$ cat src/rtl/q2_pkg.sv
// Shared definitions for the Q2 CPU micro-sequencer: state codes and sequencer modes.
package q2_pkg;

  localparam logic [3:0] ST_FETCH = 4'd0;
  localparam logic [3:0] ST_LOAD  = 4'd1;
  localparam logic [3:0] ST_DEREF = 4'd2;
  localparam logic [3:0] ST_EXEC  = 4'd3;
  localparam logic [3:0] ST_ALU0  = 4'd4;

  typedef enum logic [1:0] {
    MODE_RUN,
    MODE_STEP,
    MODE_PARKED,
    MODE_HALTED
  } mode_e;

  // Last ALU state code for a given number of bit-serial ALU steps.
  function automatic logic [3:0] alu_last_code(input int steps);
    return 4'(3 + steps);
  endfunction

endpackage

$ cat src/rtl/q2_sequencer_if.sv
// Front-panel, decoder and state-code signals between the Q2 sequencer and its surroundings.
interface q2_sequencer_if;

  logic       run;
  logic       step_req;
  logic [4:0] dbus_op;
  logic       op1;
  logic       op2;
  logic       op3;
  logic       op4;
  logic       op5;
  logic       halt;
  logic       s0;
  logic       s1;
  logic       s2;
  logic       s3;
  logic       ws;
  logic       running;
  logic       instr_done;

  modport master (
    output run, step_req, dbus_op, op1, op2, op3, op4, op5, halt,
    input  s0, s1, s2, s3, ws, running, instr_done
  );

  modport slave (
    input  run, step_req, dbus_op, op1, op2, op3, op4, op5, halt,
    output s0, s1, s2, s3, ws, running, instr_done
  );

endinterface

$ cat src/rtl/q2_edge_detect.sv
// Synchronous rising-edge detector; o_rise is high in the cycle i_d is first seen high.
module q2_edge_detect (
  input  logic clk,
  input  logic rst,
  input  logic i_d,
  output logic o_rise
);

  logic r_prev;

  always_ff @(posedge clk) begin
    if (rst) begin
      r_prev <= 1'b0;
    end else begin
      r_prev <= i_d;
    end
  end

  assign o_rise = i_d & ~r_prev;

endmodule

$ cat src/rtl/q2_sequencer.sv
// Q2 micro-state sequencer: two-clock micro-states (read phase, then write phase),
// with run/step/halt control applied only at instruction boundaries.
module q2_sequencer
  import q2_pkg::*;
#(
  parameter int ALU_STEPS = 12
) (
  input logic           clk,
  input logic           rst,
  q2_sequencer_if.slave bus
);

  localparam logic [3:0] LP_ALU_LAST = alu_last_code(ALU_STEPS);

  mode_e      r_mode;
  logic [3:0] r_code;
  logic       r_ws;
  logic       r_running;
  logic       r_done;

  logic       w_run_rise;
  logic       w_step_rise;
  logic       w_start_run;
  logic       w_halt_now;
  logic       w_ends;
  logic [3:0] w_next_code;
  logic       w_unused;

  q2_edge_detect u_run_edge (
    .clk    (clk),
    .rst    (rst),
    .i_d    (bus.run),
    .o_rise (w_run_rise)
  );

  q2_edge_detect u_step_edge (
    .clk    (clk),
    .rst    (rst),
    .i_d    (bus.step_req),
    .o_rise (w_step_rise)
  );

  // A run level restarts from PARKED; from HALTED only a fresh run edge does.
  assign w_start_run = (r_mode == MODE_PARKED) ? bus.run : w_run_rise;
  assign w_halt_now  = (r_code == ST_EXEC) && bus.halt;

  always_comb begin
    w_next_code = ST_FETCH;
    w_ends      = 1'b0;
    case (r_code)
      ST_FETCH: begin
        if (bus.dbus_op[1]) begin
          w_next_code = ST_LOAD;
        end else if (bus.dbus_op[0]) begin
          w_next_code = ST_DEREF;
        end else begin
          w_next_code = ST_EXEC;
        end
      end
      ST_LOAD:  w_next_code = bus.op1 ? ST_DEREF : ST_EXEC;
      ST_DEREF: w_next_code = ST_EXEC;
      ST_EXEC: begin
        if (!bus.op5) begin
          w_next_code = ST_ALU0;
        end else begin
          w_ends = 1'b1;
        end
      end
      default: begin
        if (r_code < LP_ALU_LAST) begin
          w_next_code = r_code + 4'd1;
        end else begin
          w_ends = 1'b1;
        end
      end
    endcase
  end

  always_ff @(posedge clk) begin
    if (rst) begin
      r_mode    <= MODE_PARKED;
      r_code    <= ST_FETCH;
      r_ws      <= 1'b0;
      r_running <= 1'b0;
      r_done    <= 1'b0;
    end else begin
      r_done <= 1'b0;
      case (r_mode)
        MODE_PARKED, MODE_HALTED: begin
          if (w_start_run) begin
            r_mode    <= MODE_RUN;
            r_running <= 1'b1;
            r_code    <= ST_FETCH;
            r_ws      <= 1'b0;
          end else if (w_step_rise) begin
            r_mode    <= MODE_STEP;
            r_running <= 1'b0;
            r_code    <= ST_FETCH;
            r_ws      <= 1'b0;
          end
        end
        default: begin
          if (!bus.run) begin
            r_running <= 1'b0;
          end
          if (!r_ws) begin
            r_ws <= 1'b1;
          end else begin
            r_ws <= 1'b0;
            if (w_halt_now) begin
              r_mode    <= MODE_HALTED;
              r_code    <= ST_EXEC;
              r_running <= 1'b0;
              r_done    <= 1'b1;
            end else if (w_ends) begin
              r_done <= 1'b1;
              r_code <= ST_FETCH;
              // Single-step and a dropped run both land in PARKED here.
              if (!(r_running && bus.run)) begin
                r_mode    <= MODE_PARKED;
                r_running <= 1'b0;
              end
            end else begin
              r_code <= w_next_code;
            end
          end
        end
      endcase
    end
  end

  assign bus.s0         = r_code[0];
  assign bus.s1         = r_code[1];
  assign bus.s2         = r_code[2];
  assign bus.s3         = r_code[3];
  assign bus.ws         = r_ws;
  assign bus.running    = r_running;
  assign bus.instr_done = r_done;

  // Opcode bits the sequencer does not branch on.
  assign w_unused = ^{bus.op2, bus.op3, bus.op4, bus.dbus_op[4:2]};

endmodule
$ cat src/flat_wrapper.sv
// flat-port wrapper written by rule: the top's interface ports become plain ports
module q2_sequencer_flat import q2_pkg::*;
#(
  parameter int ALU_STEPS = 12
)
  (clk, rst, bus_run, bus_step_req, bus_dbus_op, bus_op1, bus_op2, bus_op3, bus_op4, bus_op5, bus_halt, bus_s0, bus_s1, bus_s2, bus_s3, bus_ws, bus_running, bus_instr_done);
  q2_sequencer_if bus_i ();
  input logic clk;
  input logic rst;
  input wire logic [$bits(bus_i.run)-1:0] bus_run;
  input wire logic [$bits(bus_i.step_req)-1:0] bus_step_req;
  input wire logic [$bits(bus_i.dbus_op)-1:0] bus_dbus_op;
  input wire logic [$bits(bus_i.op1)-1:0] bus_op1;
  input wire logic [$bits(bus_i.op2)-1:0] bus_op2;
  input wire logic [$bits(bus_i.op3)-1:0] bus_op3;
  input wire logic [$bits(bus_i.op4)-1:0] bus_op4;
  input wire logic [$bits(bus_i.op5)-1:0] bus_op5;
  input wire logic [$bits(bus_i.halt)-1:0] bus_halt;
  output wire logic [$bits(bus_i.s0)-1:0] bus_s0;
  output wire logic [$bits(bus_i.s1)-1:0] bus_s1;
  output wire logic [$bits(bus_i.s2)-1:0] bus_s2;
  output wire logic [$bits(bus_i.s3)-1:0] bus_s3;
  output wire logic [$bits(bus_i.ws)-1:0] bus_ws;
  output wire logic [$bits(bus_i.running)-1:0] bus_running;
  output wire logic [$bits(bus_i.instr_done)-1:0] bus_instr_done;
  assign bus_i.run = bus_run;
  assign bus_i.step_req = bus_step_req;
  assign bus_i.dbus_op = bus_dbus_op;
  assign bus_i.op1 = bus_op1;
  assign bus_i.op2 = bus_op2;
  assign bus_i.op3 = bus_op3;
  assign bus_i.op4 = bus_op4;
  assign bus_i.op5 = bus_op5;
  assign bus_i.halt = bus_halt;
  assign bus_s0 = bus_i.s0;
  assign bus_s1 = bus_i.s1;
  assign bus_s2 = bus_i.s2;
  assign bus_s3 = bus_i.s3;
  assign bus_ws = bus_i.ws;
  assign bus_running = bus_i.running;
  assign bus_instr_done = bus_i.instr_done;
  q2_sequencer #(.ALU_STEPS(ALU_STEPS)) u_core (.clk(clk), .rst(rst), .bus(bus_i));
endmodule
$ cat config.mk
export PLATFORM = ihp-sg13g2
export DESIGN_NAME = q2_sequencer_flat
export DESIGN_NICKNAME = d
export VERILOG_FILES = /design/src/rtl/q2_pkg.sv /design/src/rtl/q2_sequencer_if.sv /design/src/rtl/q2_edge_detect.sv /design/src/rtl/q2_sequencer.sv /design/src/flat_wrapper.sv
export SDC_FILE = /design/constraint.sdc
export NUM_CORES = 1
export LEC_CHECK = 0
export ABC_AREA = 1
export BUFFER_PORTS_ARGS = -buffer_cell sg13g2_buf_2
export CORE_AREA = 24 24 87 90
export DETAILED_ROUTE_END_ITERATION = 12
export DIE_AREA = 0 0 111 114
export GPL_TIMING_DRIVEN = 0
export PLACE_DENSITY = 0.51
export SYNTH_ARGS = -nofsm -noshare
export SYNTH_HDL_FRONTEND = slang
export SYNTH_SLANG_ARGS = --single-unit
$ cat constraint.sdc
create_clock -name clk -period 0.85 [get_ports clk]
set_clock_uncertainty 0.05 [all_clocks]
set_input_delay 0.085 -clock clk [delete_from_list [all_inputs] [get_ports clk]]
set_output_delay 0.085 -clock clk [all_outputs]
set_load 0.005 [all_outputs]
==> results of run 1 <==
cell usage after synthesis:
cell type  instances
nand3b_1           1
a21oi_2            1
nor2b_1            2
nand2_1           19
nand3_1            3
nor2_2             3
nor2_1             6
nand2_2            1
o21ai_1            4
tiehi              1
dfrbpq_1          11
nor3_1             4
inv_2              2
nand2b_1           2
buf_1              1
a21oi_1           11
inv_1             11
nor3_2             1
cell families after synthesis:
| family | count (synthesis) | synth area share |
|---|---|---|
| buf+inv | 14 | 0.07212 |
| other cells | 1 | 0.006410 |
| compound gates | 16 | 0.1330 |
| simple gates | 42 | 0.3125 |
| flops | 11 | 0.4760 |
area by class of cell:
cell class              instances  area, µm²
clock inverters                 1      5.443
tie cells                      11      79.83
inverters                      13      74.39
fillers                       256       2203
multi-input cells              58      566.1
repair buffers                 36      292.1
flip-flops and latches         11      547.9
plain buffers                   1      7.258
clock buffers                   3      27.22
routing by layer:
layer	up-vias	track usage	share of wire
Metal1	367	-	-
Metal2	236	0.07057	0.60
Metal3	9	0.04177	0.38
Metal4	2	0	0.014
Metal5	-	0	0.0043
placed cells by master, fill, tap and decap left out:
master	count
o21ai_1	4
nand2b_1	2
inv_2	2
nor2_1	5
tiehi	11
nor2_2	4
a21oi_2	3
nand3_1	3
nor2b_1	2
nand2_2	10
a21oi_1	9
dfrbpq_1	6
nor3_2	3
inv_1	12
buf_2	20
buf_1	20
nand3b_1	1
nor3_1	2
nand2_1	10
dfrbpq_2	5
how the worst max path moves through the flow:
stage	startpoint	end	slack (ns)	cells past startpoint
after floorplan	u_core.r_code[2]$_SDFFE_PP0P_	u_core.r_mode[0]$_SDFFE_PP0P_	-0.01	8
final	u_core.r_code[2]$_SDFFE_PP0P_	u_core.r_code[2]$_SDFFE_PP0P_	-0.06	7
after detailed placement	u_core.r_code[0]$_SDFFE_PP0P_	u_core.r_mode[0]$_SDFFE_PP0P_	-0.13	7
after global routing	u_core.r_code[2]$_SDFFE_PP0P_	u_core.r_mode[0]$_SDFFE_PP0P_	-0.14	6
after CTS	u_core.r_code[3]$_SDFFE_PP0P_	u_core.r_code[2]$_SDFFE_PP0P_	-0.08	7
after global placement	u_core.r_code[0]$_SDFFE_PP0P_	u_core.r_mode[0]$_SDFFE_PP0P_	-0.13	7
repair_timing:
action / 4_1_cts / 5_1_grt
gates resized for setup: 10 / 10
setup buffers: 17 / 4
pin swaps: 7 / 7
hold buffers: 0 / 0
setup endpoints to repair: 8 / 9
through the flow:
stage,instances,worst slack (ns)
final,134,-0.06184
after global routing,134,-0.1375
after CTS,130,-0.08208
after detailed placement,109,-0.1262
after global placement,108,-0.1272
after floorplan,94,-0.01090
registers in the layout (all words and copies together), names as in the netlist:
signal / flops
u_core.r_code: 4
u_core.u_run_edge.r_prev: 1
u_core.bus.running: 1
u_core.bus.ws: 1
u_core.r_mode: 2
u_core.u_step_edge.r_prev: 1
u_core.bus.instr_done: 1
worst max-delay path: cells and delay by family, from the launching register on:
family | cells | cell delay [ns]
compound gates | 1 | 0.07
buf+inv | 2 | 0.13
flops | 1 | 0.20
simple gates | 4 | 0.35
report_power, final:
group          switching [mW]  total, mW  internal [mW]
Sequential             0.0112      0.733          0.721
Combinational          0.0694      0.122         0.0522
Clock                   0.103      0.177         0.0740
==> results.md, run 1 <==
* Synth warnings at 1
* Achievable clock frequency at about 1100 MHz
* Pwr Density at 644.5 mW/mm²
* Die Width at between 100 and 150 µm
* Height of the die at 114 µm
* Yosys reg bits at 11
* Slowest stage delay, CP at 0.20 ns
* Worst Tran Pin Value at about 0.19 ns
* Flop-to-flop setup slack at -0.06 ns
* Area grow syn2layout at 41.35%
* Finished Core Util at 0.4208
* Total gr overflow at 0
* IO Port Bufs at 14
* Number of setup violations in the final report at 8
* Placement Rows at 16
* Outcome: finished, violations left
* Cell area after layout at 0.001600 mm²
* Via count at just over 600
* Cell variety after synth at 18
* Fraction of layout cells with a size suffix above 1 at 0.3507
* Clock Tree Root: buf_2
* Global-route wire length before repair at approximately 3.7 mm
* Peak supply drop at about 3.6 mV
* Slowest cell on crit path: dfrbpq_2
* Initial Util at 0.2977
* Htree depth at 1
* Tcrit/Tclk final at 1.073
* Setup crit end kind: register
* Wl on Metal2 at between 1 and 1.5 mm
* Crit start category: register
* Leak Pwr at 141.1 nW
* Hold endpoint: u_core.u_step_edge.r_prev$_SDFF_PP0_
* Top-area cell type share of the netlist area at 0.4760
* Mapped Cells at 84
* Clk buf depth at 2
* Iter 0 DRT Violations at 29
* Nets at 150
* Tmin final at 0.9118 ns
* Largest net degree at the start of global routing at 9
* Number of cells on the worst hold path at 2
* Max-fanout violation count at 0
* CTS tree: done
* Worst Setup Slack, final at -0.06184 ns
* Skew-Pair Late Insertion Delay at between 0.15 and 0.2 ns
* Tapcell Cnt at 0
* Relative slew slack at 0.9237
* Clock Sinks at 11
* Dpl hpwl at roughly 1.7 mm
* CP arrival at between 0.9 and 1 ns
* Final wirelength at around 2.4 mm
* Die ar. at ~0.013 mm²
* Crit Path Class: register to register
* Synthesized area at about 0.0011 mm²
* RSZ-0062 raised after global routing: yes
* Pins over their slew limit at 0
* Total CTS buffers at 3
* Min Hold Slack at between 0.02 and 0.025 ns
* Hold Vio Cnt, Final at 0
* Core Box Area at 0.003803 mm²
* GPL Wtd Cong at 0.4838
* Min-Delay Path Class: primary input to register
* Seq/Total Area, Yosys at 0.4760
* Violated checks: setup timing
* DRT antenna net count at 0
* Boundary Pins at 22
* Routed len/inst at approximately 18 µm
* FF-to-FF path depth at 7
* DRC viols at 0
* Reg2reg end: u_core.r_code[2]$_SDFFE_PP0P_
* Required @ worst endpoint at 0.85 ns
* Syn avg cell area at between 10 and 15 µm²
* Power after layout at between 1 and 1.5 mW
* Vias in the first global route at around 600
* Clk pin slew, worst setup/hold paths at roughly 0.060 ns
* Worst r2r src: u_core.r_code[2]$_SDFFE_PP0P_
* Metal4 WL at 32 µm
* Most area-hungry cell type in the Yosys netlist: dfrbpq_1
* Synth area leaders: dfrbpq_1 48%, nand2_1 12%, a21oi_1 8.8%, inv_1 5.3%, nor2_1 3.8%
* Inserted Diodes at 0
* Metal3 Routed Length at about 900 µm
* CP Cell Sequence: nor2_2, inv_2, nor3_2, nor2_2, buf_2, a21oi_2, nor3_2
* DR vias/cell at ~4.6
* First-pass DRT Iterations at 4
* Placed instance area at about 0.0013 mm²
* Crit path max fanout at 4
* Initial antenna violation count at 0
* GRT Overall Usage at 0.02712
* Max-cap viol count at 0
* Min-delay src: rst
* Post-route setup TNS at -0.3520 ns
No activity file was read; power rests on OpenSTA's default activity.
==> run 2: changes to the inputs <==
--- a/config.mk
+++ b/config.mk
@@ -8,10 +8,11 @@
 export ABC_AREA = 1
 export BUFFER_PORTS_ARGS = -buffer_cell sg13g2_buf_2
 export CORE_AREA = 24 24 87 90
+export CTS_CLUSTER_DIAMETER = 120
 export DETAILED_ROUTE_END_ITERATION = 12
 export DIE_AREA = 0 0 111 114
 export GPL_TIMING_DRIVEN = 0
-export PLACE_DENSITY = 0.51
+export PLACE_DENSITY = 0.49
 export SYNTH_ARGS = -nofsm -noshare
 export SYNTH_HDL_FRONTEND = slang
 export SYNTH_SLANG_ARGS = --single-unit
==> constraint.sdc (replaced) <==
create_clock -name clk -period 1.1 [get_ports clk]
set_clock_uncertainty 0.05 [all_clocks]
set_input_delay 0.11 -clock clk [delete_from_list [all_inputs] [get_ports clk]]
set_output_delay 0.11 -clock clk [all_outputs]
set_load 0.005 [all_outputs]
==> results.md, run 2 (synthesized netlist as in run 1, its figures left out) <==
* Setup crit end kind: register (unchanged)
* Hold endpoint: u_core.r_code[1]$_SDFFE_PP0P_ (was u_core.u_step_edge.r_prev$_SDFF_PP0_)
* Metal3 Routed Length at 1.029 mm (was 902 µm)
* Clk pin slew, worst setup/hold paths at 0.07 ns (was 0.06 ns)
* Crit Path Class: register to register (unchanged)
* GRT Overall Usage at 0.02564 (was 0.02712)
* DRC viols at 0 (unchanged)
* Initial antenna violation count at 0 (unchanged)
* Die Width at 111 µm (unchanged)
* Slowest cell on crit path: dfrbpq_1 (was dfrbpq_2)
* Final wirelength at 2.121 mm (was 2.350 mm)
* Worst r2r src: u_core.r_code[2]$_SDFFE_PP0P_ (unchanged)
* IO Port Bufs at 14 (unchanged)
* FF-to-FF path depth at 7 (unchanged)
* Worst Setup Slack, final at 0.1035 ns (was -0.06184 ns)
* Core Box Area at 0.003803 mm² (unchanged)
* Total CTS buffers at 3 (unchanged)
* Regs by FF count: u_core.r_code: 4 flops, u_core.r_mode: 2 flops (unchanged)
* CP arrival at 0.99 ns (was 0.91 ns)
* Tapcell Cnt at 0 (unchanged)
* Wl on Metal2 at 1.086 mm (was 1.405 mm)
* Tmin final at 0.9965 ns (was 0.9118 ns)
* Reg2reg end: u_core.bus.running$_SDFFE_PP0P_ (was u_core.r_code[2]$_SDFFE_PP0P_)
* Dpl hpwl at 1.738 mm (was 1.680 mm)
* Crit start category: register (unchanged)
* Pins over their slew limit at 0 (unchanged)
* Iter 0 DRT Violations at 41 (was 29)
* Peak supply drop at 2.654 mV (was 3.617 mV)
* Dpl ws at 0.1103 ns (was -0.1262 ns)
* Cts hold-fix bufs at 0 (unchanged)
* Number of setup violations in the final report at 0 (was 8)
* DRT antenna net count at 0 (unchanged)
* Max-cap viol count at 0 (unchanged)
* Hold Vio Cnt, Final at 0 (unchanged)
* Leak Pwr at 146.8 nW (was 141.1 nW)
* First-pass DRT Iterations at 2 (was 4)
* Min Hold Slack at 0.04094 ns (was 0.02425 ns)
* Min-delay src: rst (unchanged)
* DR top layer: Metal4 (was Metal5)
* Via count at 552 (was 614)
* CP Cell Sequence: nor2_2, inv_2, nor3_2, buf_1, nand2_1, nand3_1, a21oi_1 (was nor2_2, inv_2, nor3_2, nor2_2, buf_2, a21oi_2, nor3_2)
* Number of cells on the worst hold path at 2 (unchanged)
* Htree depth at 1 (unchanged)
* Achievable clock frequency at 1003 MHz (was 1097 MHz)
* Global-route wire length before repair at 3.506 mm (was 3.657 mm)
* Nets at 132 (was 150)
* Pwr Density at 557.8 mW/mm² (was 644.5 mW/mm²)
* Max-fanout violation count at 0 (unchanged)
* Area grow syn2layout at 23.24% (was 41.35%)
* Outcome: finished clean (was finished, violations left)
* Worst Tran Pin Value at 0.1762 ns (was 0.1913 ns)
* Relative slew slack at 0.9297 (was 0.9237)
* Vias in the first global route at 606 (was 610)
* Slowest stage delay, CP at 0.23 ns (was 0.20 ns)
* Required @ worst endpoint at 1.09 ns (was 0.85 ns)
* Largest net degree at the start of global routing at 9 (unchanged)
* Total gr overflow at 0 (unchanged)
* Tcrit/Tclk final at 0.9059 (was 1.073)
* CTS tree: done (unchanged)
* Boundary Pins at 22 (unchanged)
* Max reg flops at 4 (unchanged)
* Flop-to-flop setup slack at 0.10 ns (was -0.06 ns)
* DR vias/cell at 4.759 (was 4.582)
* Top reg by flops: u_core.r_code (unchanged)
* Most frequent cells in the layout: 19 x nand2_1, 17 x buf_2, 12 x inv_1 (was 20 x buf_1, 20 x buf_2, 12 x inv_1)
* Commonest non-fill, non-tap cell in the layout: nand2_1
* Inserted Diodes at 0 (unchanged)
* Initial Util at 0.2977 (unchanged)
* Routed len/inst at 18.28 µm (was 17.54 µm)
* Placement Rows at 16 (unchanged)
* Metal4 WL at 4 µm (was 32 µm)
* Fillers at 283 (was 256)
* Min-Delay Path Class: primary input to register (unchanged)
* GPL Wtd Cong at 0.5011 (was 0.4838)
* Crit. Startpoint: u_core.r_code[2]$_SDFFE_PP0P_ (unchanged)
* Fraction of layout cells with a size suffix above 1 at 0.2241 (was 0.3507)
* Clock Tree Root: buf_2 (unchanged)
* Clock Sinks at 11 (unchanged)
* Clk buf depth at 2 (unchanged)
* Die ar. at 0.01265 mm² (unchanged)
* Crit path max fanout at 5 (was 4)
* Height of the die at 114 µm (unchanged)
* Skew-Pair Late Insertion Delay at 0.17 ns (was 0.16 ns)
run 2: what timing repair did:
action	CTS	global route
setup buffers	0	3
resized for setup	0	1
setup endpoints to repair	0	1
run 2: critical path: cells and delay by family, from the launching register on:
kind	cells	cell delay (ns)
and+or+nand+nor	4	0.36
DFF	1	0.23
buffers and inverters	2	0.16
AOI/OAI and AO/OA	1	0.06
run 2: cell type report:
class / count / area, µm² / area share
Sequential cell: 11 / 540.7 / 0.3875
Multi-Input combinational cell: 58 / 504.4 / 0.3615
Timing Repair Buffer: 18 / 156.0 / 0.1118
Tie cell: 11 / 79.83 / 0.05722
Inverter: 13 / 74.39 / 0.05332
Clock buffer: 3 / 27.22 / 0.01951
Buffer: 1 / 7.258 / 0.005202
Clock inverter: 1 / 5.443 / 0.003901
run 2: stage by stage:
step	util	setup TNS (ns)	cells	area (µm²)	total power, mW
floorplan	-	0	94	1205	0.6187
global placement	0.3502	0	108	1332	0.6451
detailed placement	0.3521	0	109	1339	0.6478
CTS	0.3607	0	113	1372	0.7898
global route	0.3669	-0.0004416	116	1395	0.8216
finish	0.3669	0	116	1395	0.7783
run 2: worst max-delay path by stage:
stage | slack, ns | cells after the start | end
after detailed placement | 0.11 | 7 | u_core.r_mode[0]$_SDFFE_PP0P_
after CTS | 0.09 | 5 | u_core.r_mode[0]$_SDFFE_PP0P_
after floorplan | 0.23 | 9 | u_core.r_mode[0]$_SDFFE_PP0P_
after global routing | -0.0003 | 7 | u_core.bus.running$_SDFFE_PP0P_
after global placement | 0.10 | 7 | u_core.r_mode[0]$_SDFFE_PP0P_
final | 0.10 | 7 | u_core.bus.running$_SDFFE_PP0P_
run 2: per-layer routing:
| layer | up-vias | track usage |
|---|---|---|
| Metal1 | 327 | - |
| Metal2 | 223 | 0.06055 |
| Metal3 | 2 | 0.04405 |
| Metal4 | 0 | 0 |
| Metal5 | - | 0 |
run 2: where the power goes:
part | internal, mW | switching (mW)
logic | 0.0297 | 0.0428
clock network | 0.0573 | 0.0845
registers | 0.555 | 0.00859
total | 0.642 | 0.136
==> run 3: changes to the inputs <==
--- a/config.mk
+++ b/config.mk
@@ -5,14 +5,13 @@
 export SDC_FILE = /design/constraint.sdc
 export NUM_CORES = 1
 export LEC_CHECK = 0
-export ABC_AREA = 1
 export BUFFER_PORTS_ARGS = -buffer_cell sg13g2_buf_2
 export CORE_AREA = 24 24 87 90
 export CTS_CLUSTER_DIAMETER = 120
 export DETAILED_ROUTE_END_ITERATION = 12
 export DIE_AREA = 0 0 111 114
 export GPL_TIMING_DRIVEN = 0
-export PLACE_DENSITY = 0.49
+export PLACE_DENSITY = 0.48
 export SYNTH_ARGS = -nofsm -noshare
 export SYNTH_HDL_FRONTEND = slang
 export SYNTH_SLANG_ARGS = --single-unit
==> results.md, run 3 <==
* GPL Wtd Cong at 0.5003 (was 0.5011)
* Fillers at 263 (was 283)
* Clock Tree Root: buf_2 (unchanged)
* Skew-Pair Late Insertion Delay at 0.17 ns (about the same)
* Total CTS buffers at 3 (unchanged)
* Nets at 125 (was 132)
* Max-fanout violation count at 0 (unchanged)
* Height of the die at 114 µm (unchanged)
* Crit path max fanout at 8 (was 5)
* Min-delay src: bus_step_req (was rst)
* Core Box Area at 0.003803 mm² (unchanged)
* Setup crit end kind: register (unchanged)
* Flop-to-flop setup slack at 0.11 ns (was 0.10 ns)
* Pins over their slew limit at 0 (unchanged)
* Peak supply drop at 2.651 mV (was 2.654 mV)
* Pwr Density at 552.7 mW/mm² (was 557.8 mW/mm²)
* Tapcell Cnt at 0 (unchanged)
* Hold Vio Cnt, Final at 0 (unchanged)
* Clk pin slew, worst setup/hold paths at 0.07 ns (about the same)
* Switching share of power at 0.1807 (was 0.1746)
* Inserted Diodes at 0 (unchanged)
* DRT antenna net count at 0 (unchanged)
* Synthesized area at 0.001118 mm² (was 0.001132 mm²)
* CP arrival at 0.99 ns (about the same)
* Cell variety after synth at 19 (was 18)
* P_int at 639.8 µW (was 642.3 µW)
* Max reg flops at 4 (unchanged)
* Finished Core Util at 0.3717 (was 0.3669)
* Clk buf depth at 2 (unchanged)
* Vias in the first global route at 606 (unchanged)
* CTS tree: done (unchanged)
* DRC viols at 0 (unchanged)
* Regs by FF count: u_core.r_code: 4 flops, u_core.r_mode: 2 flops (unchanged)
* Clock Sinks at 11 (unchanged)
* Tcrit/Tclk final at 0.9015 (was 0.9059)
* GRT Overall Usage at 0.02679 (was 0.02564)
* Leak Pwr at 150.7 nW (was 146.8 nW)
* Achievable clock frequency at 1008 MHz (was 1003 MHz)
* Dpl ws at -0.03316 ns (was 0.1103 ns)
* CP Cell Sequence: buf_4, nor2_2, and2_1, a221oi_1, o21ai_1, a21oi_1 (was nor2_2, inv_2, nor3_2, buf_1, nand2_1, nand3_1, a21oi_1)
* Outcome: finished clean (unchanged)
* Top reg by flops: u_core.r_code (unchanged)
* FF-to-FF path depth at 6 (was 7)
* Via count at 576 (was 552)
* Iter 0 DRT Violations at 73 (was 41)
* Global-route wire length before repair at 3.607 mm (was 3.506 mm)
* Routed len/inst at 20.59 µm (was 18.28 µm)
* Placement Rows at 16 (unchanged)
* Number of setup violations in the final report at 0 (unchanged)
* Count leader, synth: dfrbpq_1 (was nand2_1)
* Seq/Total Area, Yosys at 0.4822 (was 0.4760)
* Area grow syn2layout at 26.46% (was 23.24%)
* Most frequent cells in the layout: 19 x buf_2, 11 x tiehi, 9 x dfrbpq_1 (was 19 x nand2_1, 17 x buf_2, 12 x inv_1)
* Worst Setup Slack, final at 0.1084 ns (was 0.1035 ns)
* Min Hold Slack at 0.04195 ns (was 0.04094 ns)
* Top-area cell type share of the netlist area at 0.4822 (was 0.4760)
* Non-filler cells, final at 109 (was 116)
* Die Width at 111 µm (unchanged)
* Fraction of layout cells with a size suffix above 1 at 0.2477 (was 0.2241)
* Htree depth at 1 (unchanged)
* Crit Path Class: register to register (unchanged)
* Yosys reg bits at 11 (unchanged)
* Seq pwr share at 0.720 (was 0.724)
* Placed instance area at 0.001341 mm² (was 0.001339 mm²)
* Max-cap viol count at 0 (unchanged)
* Synth warnings at 1 (unchanged)
* DR vias/cell at 5.284 (was 4.759)
* Min-Delay Path Class: primary input to register (unchanged)
* Final wirelength at 2.244 mm (was 2.121 mm)
* Reg2reg end: u_core.r_mode[0]$_SDFFE_PP0P_ (was u_core.bus.running$_SDFFE_PP0P_)
* Cell area after layout at 0.001413 mm² (was 0.001395 mm²)
* Largest net degree at the start of global routing at 9 (unchanged)
* Cts hold-fix bufs at 0 (unchanged)
* Syn avg cell area at 14.71 µm² (was 13.48 µm²)
* Hold endpoint: u_core.u_step_edge.r_prev$_SDFF_PP0_ (was u_core.r_code[1]$_SDFFE_PP0P_)
* Slowest cell on crit path: dfrbpq_1 (unchanged)
* Placed insts at 103 (was 109)
* Number of cells on the worst hold path at 2 (unchanged)
* Tmin final at 0.9916 ns (was 0.9965 ns)
* Commonest non-fill, non-tap cell in the layout: buf_2 (was nand2_1)
* Logic gate share of total power at 0.088 (was 0.093)
* Initial antenna violation count at 0 (unchanged)
* Clock power frac at 0.192 (was 0.182)
* Relative slew slack at 0.9264 (was 0.9297)
* Total gr overflow at 0 (unchanged)
* Mapped Cells at 76 (was 84)
* Sw Pwr at 141.2 µW (was 135.9 µW)
* Crit start category: register (unchanged)
* IO Port Bufs at 15 (was 14)
* Worst r2r src: u_core.r_code[2]$_SDFFE_PP0P_ (unchanged)
* Die ar. at 0.01265 mm² (unchanged)
* RSZ-0062 raised after global routing: no
* Main flop type after synthesis: dfrbpq_1 (unchanged)
* Post-synth top cells: 11 x dfrbpq_1, 8 x a21oi_1, 8 x nand2_1, 8 x nor2_1, 8 x o21ai_1 (was 19 x nand2_1, 11 x a21oi_1, 11 x dfrbpq_1, 11 x inv_1, 6 x nor2_1)
* Most area-hungry cell type in the Yosys netlist: dfrbpq_1 (unchanged)
* First-pass DRT Iterations at 4 (was 2)
* Worst Tran Pin Value at 0.1847 ns (was 0.1762 ns)
* Synth area leaders: dfrbpq_1 48%, a21oi_1 6.5%, o21ai_1 6.5%, a221oi_1 5.2%, nand2_1 5.2% (was dfrbpq_1 48%, nand2_1 12%, a21oi_1 8.8%, inv_1 5.3%, nor2_1 3.8%)
* Required @ worst endpoint at 1.10 ns (was 1.09 ns)
* Slowest stage delay, CP at 0.21 ns (was 0.23 ns)
* Initial Util at 0.2939 (was 0.2977)
* Dpl hpwl at 1.819 mm (was 1.738 mm)
* Boundary Pins at 22 (unchanged)
run 3: changes by cell type after synthesis, sizes merged, moves of 3 or more:
| cell | delta |
|---|---|
| inv | -9 |
| a21oi | -4 |
| and2 | +5 |
| nand2 | -11 |
| o21ai | +4 |
| nor2b | +3 |
| a221oi | +4 |
run 3: per-layer routing:
| layer | vias to the layer above | track usage | wire, µm |
|---|---|---|---|
| Metal5 | - | 0 | 0 |
| Metal1 | 330 | - | - |
| Metal4 | 0 | 0 | 10 |
| Metal2 | 242 | 0.06672 | 1240 |
| Metal3 | 4 | 0.04348 | 993 |
run 3: kinds of logic after synthesis:
kind of cell    count (synthesis)  share of synthesized area
buf+inv                         5                    0.02598
other cells                     1                   0.006494
flops                          11                     0.4822
simple gates                   36                     0.2727
compound gates                 23                     0.2126
run 3: how the worst max path moves through the flow:
stage                                        startpoint                             to  slack [ns]  cells after the start
final                     u_core.r_code[2]$_SDFFE_PP0P_  u_core.r_mode[0]$_SDFFE_PP0P_        0.11                      6
after global routing      u_core.r_code[2]$_SDFFE_PP0P_  u_core.r_mode[0]$_SDFFE_PP0P_        0.02                      6
after CTS                 u_core.r_code[2]$_SDFFE_PP0P_  u_core.r_mode[0]$_SDFFE_PP0P_        0.02                      6
after detailed placement  u_core.r_mode[1]$_SDFFE_PP1P_  u_core.r_mode[0]$_SDFFE_PP0P_       -0.03                      5
after global placement    u_core.r_mode[1]$_SDFFE_PP1P_  u_core.r_mode[0]$_SDFFE_PP0P_       -0.04                      5
after floorplan           u_core.r_mode[0]$_SDFFE_PP0P_  u_core.r_mode[0]$_SDFFE_PP0P_        0.17                      5
run 3: area by class of cell:
class	instances	area [µm²]	area share
inverters	4	23.59	0.01669
repair buffers	19	174.2	0.1232
clock buffers	3	27.22	0.01926
clock inverters	1	5.443	0.003851
flip-flops and latches	11	542.5	0.3838
tie cells	11	79.83	0.05648
plain buffers	1	7.258	0.005135
multi-input cells	59	553.4	0.3915
run 3: power by group through the flow:
| stage | Clock, mW | Combinational [mW] | Sequential [mW] |
|---|---|---|---|
| after floorplan | 0 | 0.0380 | 0.570 |
| after global placement | 0 | 0.0654 | 0.572 |
| after detailed placement | 0 | 0.0660 | 0.572 |
| after CTS | 0.156 | 0.0674 | 0.560 |
| after global routing | 0.174 | 0.0788 | 0.561 |
| final | 0.150 | 0.0690 | 0.562 |
run 3: critical path: cells and delay by family, from the launching register on:
kind	cells	cell delay, ns
AND/OR/NAND/NOR	2	0.13
flip-flops	1	0.21
AO/OA/AOI/OAI	3	0.36
buffers and inverters	1	0.12
run 3: metrics by stage:
| stage | TNS, ns | total power [mW] |
|---|---|---|
| 4_1_cts | 0 | 0.7832 |
| 6_report | 0 | 0.7812 |
| 3_5_place_dp | -0.07488 | 0.6378 |
| 5_1_grt | 0 | 0.8135 |
| 3_3_place_gp | -0.07514 | 0.6374 |
| 2_1_floorplan | 0 | 0.6080 |
run 3: what timing repair did:
item	4_1_cts	5_1_grt
setup buffers	1	1
endpoints found under the setup margin	4	4
gates resized for setup	1	7
pin swaps	1	2
hold endpoints to repair	0	0
